$ cat src/rtl/iod_eye_width_trainer.sv
// iod_eye_width_trainer: sweeps the IOD eye-monitor lane width 7..0, locks to the widest clean width
// Ports:
//   FAB_CLK, RESETN (sync, active-low)        clock and reset; FAB_CLK is also the IOD RX_CLK
//   TRAIN_START                               starts a sweep from IDLE, DONE or FAIL
//   EYE_MONITOR_EARLY/LATE                    IOD flags, already in the FAB_CLK domain
//   EYE_MONITOR_LANE_WIDTH/CLEAR_FLAGS        width and flag-clear driven to the IOD
//   RX_SYNC_RST                               IOD receive sync reset during the RST phase
//   TRAIN_BUSY/DONE/FAIL                      sequencer status
//   EYE_PASS_MAP, TRAIN_WIDTH, ERR_CNT        per-width pass map, locked width, post-lock error count
module iod_eye_width_trainer #(
  parameter int RST_CYCLES    = 8,
  parameter int SETTLE_CYCLES = 16,
  parameter int SAMPLE_CYCLES = 256,
  parameter int CNT_W         = 9
) (
  input  logic       FAB_CLK,
  input  logic       RESETN,
  input  logic       TRAIN_START,
  input  logic       EYE_MONITOR_EARLY,
  input  logic       EYE_MONITOR_LATE,
  output logic [2:0] EYE_MONITOR_LANE_WIDTH,
  output logic       EYE_MONITOR_CLEAR_FLAGS,
  output logic       RX_SYNC_RST,
  output logic       TRAIN_BUSY,
  output logic       TRAIN_DONE,
  output logic       TRAIN_FAIL,
  output logic [7:0] EYE_PASS_MAP,
  output logic [2:0] TRAIN_WIDTH,
  output logic [7:0] ERR_CNT
);
  typedef enum logic [3:0] {IDLE, RST, CLEAR, SETTLE, SAMPLE, NEXT, EVAL, DONE, FAIL} state_t;
  state_t state, state_nxt;
  logic [2:0] w, w_nxt, hi, tw_nxt;
  logic [CNT_W-1:0] cnt;
  logic fail, flag, start_ok;
  assign flag = EYE_MONITOR_EARLY | EYE_MONITOR_LATE;
  assign start_ok = TRAIN_START && (state == IDLE || state == DONE || state == FAIL);
  always_comb begin
    hi = 3'd0;
    for (int i = 0; i < 8; i++) if (EYE_PASS_MAP[i]) hi = 3'(i);
  end
  always_comb begin
    state_nxt = state;
    w_nxt = w;
    case (state)
      IDLE, DONE, FAIL: if (start_ok) begin
        state_nxt = RST;
        w_nxt = 3'd7;
      end
      RST:    if (cnt == CNT_W'(RST_CYCLES - 1)) state_nxt = CLEAR;
      CLEAR:  state_nxt = SETTLE;
      SETTLE: if (cnt == CNT_W'(SETTLE_CYCLES - 1)) state_nxt = SAMPLE;
      SAMPLE: if (cnt == CNT_W'(SAMPLE_CYCLES - 1)) state_nxt = NEXT;
      NEXT: begin
        state_nxt = (w == 3'd0) ? EVAL : CLEAR;
        w_nxt = (w == 3'd0) ? w : w - 3'd1;
      end
      EVAL:    state_nxt = (EYE_PASS_MAP != 8'h00) ? DONE : FAIL;
      default: state_nxt = IDLE;
    endcase
    tw_nxt = (state == EVAL) ? hi : start_ok ? 3'd0 : TRAIN_WIDTH;
  end
  // Status and lane outputs are decoded from the next state so that every output is a flop.
  always_ff @(posedge FAB_CLK) begin
    if (!RESETN) begin
      state <= IDLE;
      w <= 3'd7;
      cnt <= '0;
      fail <= 1'b0;
      EYE_PASS_MAP <= 8'h00;
      TRAIN_WIDTH <= 3'd0;
      ERR_CNT <= 8'h00;
      EYE_MONITOR_LANE_WIDTH <= 3'd0;
      EYE_MONITOR_CLEAR_FLAGS <= 1'b0;
      RX_SYNC_RST <= 1'b0;
      TRAIN_BUSY <= 1'b0;
      TRAIN_DONE <= 1'b0;
      TRAIN_FAIL <= 1'b0;
    end else begin
      state <= state_nxt;
      w <= w_nxt;
      cnt <= (state_nxt != state) ? '0 : cnt + 1'b1;
      if (state == CLEAR) fail <= 1'b0;
      else if (state == SAMPLE && flag) fail <= 1'b1;
      if (state == DONE && flag && ERR_CNT != 8'hFF) ERR_CNT <= ERR_CNT + 8'd1;
      if (state == NEXT) EYE_PASS_MAP[w] <= !fail;
      if (start_ok) begin
        EYE_PASS_MAP <= 8'h00;
        ERR_CNT <= 8'h00;
      end
      TRAIN_WIDTH <= tw_nxt;
      EYE_MONITOR_LANE_WIDTH <= (state_nxt inside {CLEAR, SETTLE, SAMPLE, NEXT}) ? w_nxt :
                                (state_nxt inside {DONE, FAIL}) ? tw_nxt : 3'd0;
      EYE_MONITOR_CLEAR_FLAGS <= state_nxt == CLEAR;
      RX_SYNC_RST <= state_nxt == RST;
      TRAIN_BUSY <= state_nxt inside {RST, CLEAR, SETTLE, SAMPLE, NEXT, EVAL};
      TRAIN_DONE <= state_nxt == DONE;
      TRAIN_FAIL <= state_nxt == FAIL;
    end
  end
endmodule

$ cat config.mk
export PLATFORM = asap7
export DESIGN_NAME = iod_eye_width_trainer
export DESIGN_NICKNAME = d
export VERILOG_FILES = /design/src/rtl/iod_eye_width_trainer.sv
export SDC_FILE = /design/constraint.sdc
export NUM_CORES = 1
export LEC_CHECK = 0
export ABC_AREA = 1
export BUFFER_PORTS_ARGS = -buffer_cell BUFx2_ASAP7_75t_R
export CORE_MARGIN = 0.75
export CORE_UTILIZATION = 59
export CORNER = TC
export DETAILED_ROUTE_END_ITERATION = 12
export GPL_TIMING_DRIVEN = 0
export PLACE_DENSITY_LB_ADDON = 0.2
export SYNTH_ARGS = -nofsm -noshare
export SYNTH_HDL_FRONTEND = slang
export SYNTH_SLANG_ARGS = --single-unit
$ cat constraint.sdc
# times in ps, capacitances in fF
create_clock -name FAB_CLK -period 370 [get_ports FAB_CLK]
set_clock_uncertainty 20 [all_clocks]
set_input_delay 74 -clock FAB_CLK [delete_from_list [all_inputs] [get_ports FAB_CLK]]
set_output_delay 74 -clock FAB_CLK [all_outputs]
set_load 0.5 [all_outputs]
==> reports/results.tsv, run 1 <==
metric	value	unit
power_leakage	0.0390	uW
clock-sinks	43	
detail-route-antenna-nets	0	
syn_nets	295	
clock_latency	56	ps
setup_viol	0	
ctsHoldBuffers	0	
slowest_delay	79	ps
fin_cells	384	
pwr_density_cell	6330	mW/mm2
cts-htree-levels	2	
grt_pass1_vias	2228	
fillers	338	
ys_async_sr_fraction	0	%
worst_pin_slew	107	ps
irDropWorstVdd	2090	uV
cts_setup_buffers	0	
status	completed	
dr_wl_m4	40	um
critPathArrivalTime	354	ps
gr-total-overflow	0	
cp_cell_sequence	NAND2x2 -> NOR2x1 -> NAND2x1 -> AOI21x1 -> NAND2x1 -> NOR2x2 -> AOI21x1 -> NAND2x2 -> NOR3x1	
finalCritPeriodShare	90.4	%
io_pins	32	
yosysSeqAreaShare	34.4	%
worst-path-max-fanout	9	
dp.cells	376	
cts_tree	done	
postSynthAreaPerCell	0.126	um2
die_area	87.7	um2
hold_ws	10.3	ps
required	390	ps
cts_buffers	5	
cp_slowest_cell	DFFHQNx1	
ys.flop_type	DFFHQNx1	
area_growth	13.4	%
gp_congestion	0.554	
post-dp-hpwl	459	um
grt_max_degree	14	
cp-end-kind	register	
yosysWarnings	1	
drive_gt1_share	29.0	%
hp-class	input port to register	
max_clock_freq	2990	MHz
drt-total-wl	566	um
detail_route.iter0.violations	52	
rsz0062_at_grt	no	
syn-cell-area	36.5	um2
ys_types	32	
final_nets	332	
synthCells	290	
drc	0	
viasPerCell	6.19	
antenna_cells	0	
clk_pin_slew_worst_paths	42	ps
maxSlewHeadroom	66.6	%
core-area	59.2	um2
cts_buffer_depth	2	
start_util	61.7	%
io_buffers	30	
post_drt_wl_per_cell	1.47	um
wl_m3	276	um
die_width	9.36	um
routedLengthm2	235	um
die_h	9.36	um
drv_slew	0	
vias	2377	
design_area	41.4	um2
min_period	334	ps
synth_top_area_share	34.4	%
power.total	262	uW
synth_top_area_cell	DFFHQNx1	
path_class	register to register	
synthTopCellsByArea	DFFHQNx1, NAND2x1, NOR2x1	
grt.total_usage	8.56	%
synth_commonest_cells	INVx1, DFFHQNx1, NAND2x1	
num_rows	28	
cp-start-kind	register	
drtPass1Iterations	2	
synth-seq-cells	43	
grt_pass1_wl	969	um
placed_area	40.3	um2
finalHoldViolCount	0	
maxCapViolCount	0	
ctsResizeCount	0	
post-synth-top-count-cell	INVx1	
fin_setup_tns	0	ps
clock-root-buffer	BUFx2	
[report_power, final]
| group | total, uW | internal [uW] | switching [uW] |
|---|---|---|---|
| combinational | 21.3 | 7.95 | 13.4 |
| clock | 101 | 54.4 | 46.7 |
| sequential | 140 | 138 | 1.40 |
[layout by cell type (no fill, tap or decap), types with 5 or more instances in the layout]
cell type	netlist	final
AND2x2	6	6
AND3x1	10	10
AO21x1	11	11
AOI21x1	12	12
BUFx2	1	37
DFFHQNx1	43	43
INVx1	46	46
NAND2x1	33	33
NAND2x2	5	5
NAND3x1	6	6
NOR2x1	28	28
NOR2x2	9	9
NOR3x1	11	11
OA211x2	8	8
OA21x2	6	6
OAI21x1	17	17
OR3x1	8	8
[cells by family after synthesis]
group	share of synthesized area, %
simple gates	36.9
flops	34.4
xor+xnor	3.08
compound gates	17.0
buf+inv	8.63
[stage by stage]
stage	util, %	worst slack [ps]
floorplan	-	66.2
global placement	68.1	45.4
detailed placement	68.1	45.2
CTS	69.9	37.3
global route	69.9	21.0
finish	69.9	35.7
[sequential cells by signal (all words and copies together) (netlist names)]
register                 flops
ERR_CNT                      8
TRAIN_BUSY                   1
RX_SYNC_RST                  1
TRAIN_DONE                   1
TRAIN_FAIL                   1
TRAIN_WIDTH                  3
EYE_PASS_MAP                 8
cnt                          9
fail                         1
EYE_MONITOR_CLEAR_FLAGS      1
EYE_MONITOR_LANE_WIDTH       3
w                            3
state                        3
[critical path: cells and delay by family, from the launching register on]
kind / cells / cell delay, ps
flip-flops: 1 / 79
AND/OR/NAND/NOR: 7 / 168
AO/OA/AOI/OAI: 2 / 47
[layer usage]
layer  global-route usage (%)  up-vias  share of wire [%]
M7                          0        -                  0
M6                          0        0                  0
M5                       2.36        0                2.3
M4                       2.44       20                7.1
M3                       17.0       97                 49
M2                       19.7     1260                 42
M1                          -     1000                  -
[final timing paths]
| path | start | end | slack [ps] | cells past startpoint |
|---|---|---|---|---|
| worst min register to register | TRAIN_WIDTH[2]$_SDFF_PN0_ | TRAIN_WIDTH[2]$_SDFF_PN0_ | 35 | 1 |
| worst min-delay path | RESETN | w[2]$_SDFF_PN1_ | 10 | 2 |
| worst max-delay path | EYE_PASS_MAP[6]$_SDFFE_PP0P_ | cnt[6]$_SDFF_PP0_ | 36 | 9 |
| worst max register to register | EYE_PASS_MAP[6]$_SDFFE_PP0P_ | cnt[6]$_SDFF_PP0_ | 36 | 9 |
[final cells by class]
type,instances,area (um2),area share [%]
Multi-Input combinational cell,190,20.8,50.3
Tap cell,56,1.63,3.95
Sequential cell,43,12.5,30.3
Clock buffer,8,1.08,2.61
Inverter,52,2.43,5.88
Timing Repair Buffer,30,2.19,5.28
Buffer,5,0.714,1.73
No activity file was read; power rests on OpenSTA's default activity.
==> inputs of run 2 (changes only) <==
CORE_UTILIZATION = 60   (was 59)
CTS_BUF_LIST = BUFx8_ASAP7_75t_R   (was unset)
==> run 2 against run 1 <==
Net effect:
- power decreased by 1.2%
- sequential share of layout area about the same
- register-to-register slack improved by 11 ps
- wire length decreased by 0.71%
- maximum frequency increased by 3.5%
- hold slack improved by 12 ps
- final area about the same
- die area decreased by 1.4%
- critical path type unchanged
- largest cell class unchanged
- highest routed layer unchanged
==> reports/results.tsv, run 2 (synthesized netlist as in run 1, its figures left out) <==
metric	value	unit	change
detail-route-antenna-nets	0		unchanged
critPathArrivalTime	338	ps	-16 ps
grt_max_degree	14		unchanged
design_area	41.4	um2	about the same
core-area	58.8	um2	-0.69%
cts-htree-levels	2		unchanged
ctsResizeCount	0		unchanged
detail_route.iter0.violations	35		-33%
area_growth	13.4	%	about the same
die_width	9.30	um	-0.70%
cp_slowest_cell	DFFHQNx1		
cp-start-kind	register		
grt.total_usage	8.57	%	about the same
worst_pin_slew	105	ps	-2.25 ps
finalCritPeriodShare	87.3	%	-3.1 points
power_leakage	0.0389	uW	-0.15%
wl_m3	261	um	-5.4%
routedLengthm2	237	um	+0.85%
setup_viol	0		unchanged
placed_area	40.3	um2	unchanged
die_h	9.30	um	-0.70%
dr_wl_m4	48	um	+20%
clock-root-buffer	BUFx8		
fin_setup_tns	0	ps	unchanged
finish.utilization	70.4	%	+0.46 points
die_area	86.5	um2	-1.4%
critPathBufInv	2		+2
cts_buffers	5		unchanged
pwr_density_cell	6260	mW/mm2	-1.2%
worst-path-max-fanout	9		unchanged
io_buffers	30		unchanged
max_clock_freq	3100	MHz	+3.5%
grt_pass1_vias	2206		-0.99%
maxCapViolCount	0		unchanged
required	385	ps	-5 ps
drtPass1Iterations	3		+1
regMostFlops	cnt		
final_nets	332		unchanged
ctsHoldBuffers	0		unchanged
cts_setup_buffers	0		unchanged
slowest_delay	83	ps	+4 ps
clock-sinks	43		unchanged
post-dp-hpwl	465	um	+1.2%
rsz0062_at_grt	no		
vias	2328		-2.1%
drc	0		unchanged
fillers	321		-5.0%
drv_slew	0		unchanged
start_util	62.1	%	+0.43 points
layout_commonest_cell	INVx1		
reg.largest.list	cnt: 9 flops, ERR_CNT: 8 flops, EYE_PASS_MAP: 8 flops		
cp_cell_sequence	INVx4 -> NAND2x2 -> NOR2x2 -> INVx1 -> OAI21x1 -> AOI21x1 -> NAND2x1 -> OAI21x1 -> NAND2x2 -> NOR3x1		
status	completed		
irDropWorstVdd	2130	uV	+2.3%
clock_latency	48	ps	-8 ps
critical-path-top-delay-family	simple AND/OR/NAND/NOR gates		
drive_gt1_share	28.7	%	-0.30 points
layout_common_cells	INVx1, DFFHQNx1, NAND2x1		
cp-end-kind	register		
gp_congestion	0.541		-2.3%
grt_pass1_wl	962	um	-0.72%
min_period	323	ps	-11.4 ps
io_pins	32		unchanged
viasPerCell	6.06		-2.1%
cts_buffer_depth	2		unchanged
cts_tree	done		
antenna_cells	0		unchanged
finalHoldViolCount	0		unchanged
drt-total-wl	562	um	-0.71%
clk_pin_slew_worst_paths	17	ps	-25 ps
post_drt_wl_per_cell	1.46	um	-0.71%
maxSlewHeadroom	67.3	%	+0.70 points
hp-class	input port to register		
num_rows	28		unchanged
largest_reg_flops	9		unchanged
path_class	register to register		
gr-total-overflow	0		unchanged
==> run 2: cell types whose count changed in the layout (fill, tap and decap cells not counted) <==
cell,delta
BUFx24,-1
BUFx2,-6
BUFx10,-1
INVx1,+1
INVx3,+2
BUFx8,+5
==> run 2: final cells by class <==
| type | instances | area [um2] | area share [%] |
|---|---|---|---|
| multi-input cells | 190 | 20.8 | 50.3 |
| flip-flops and latches | 43 | 12.5 | 30.3 |
| inverters | 52 | 2.43 | 5.88 |
| repair buffers | 30 | 2.19 | 5.29 |
| well taps | 56 | 1.63 | 3.95 |
| clock buffers | 5 | 0.875 | 2.11 |
| plain buffers | 5 | 0.714 | 1.73 |
| clock inverters | 3 | 0.190 | 0.458 |
==> run 2: worst paths after layout <==
check	from	to	slack (ps)	depth (start not counted)
max	state[2]$_SDFF_PN0_	cnt[1]$_SDFF_PP0_	47	10
min reg2reg	TRAIN_WIDTH[2]$_SDFF_PN0_	TRAIN_WIDTH[2]$_SDFF_PN0_	35	1
min	RESETN	w[0]$_SDFF_PN1_	23	2
max reg2reg	state[2]$_SDFF_PN0_	cnt[1]$_SDFF_PP0_	47	10
==> run 2: through the flow <==
step,worst slack (ps),cells,hold WS [ps],total power (uW)
after floorplan,66.2,290,32.2,164
after detailed placement,46.5,376,35.8,167
after global routing,33.5,384,23.0,265
after global placement,47.5,376,34.2,167
after CTS,45.5,384,23.3,260
final,47.1,384,22.6,259
==> run 2: power breakdown <==
part / internal [uW] / switching [uW]
sequential: 140 / 1.38
clock: 48.8 / 47.6
combinational: 7.95 / 13.3
total: 197 / 62.3
==> run 2: metal layers <==
layer,GRT usage (%),vias up,share of wire (%)
M7,0,-,0
M3,16.1,99,46
M4,2.72,19,8.5
M2,20.5,1210,42
M5,2.41,0,2.3
M6,0,0,0
M1,-,1000,-
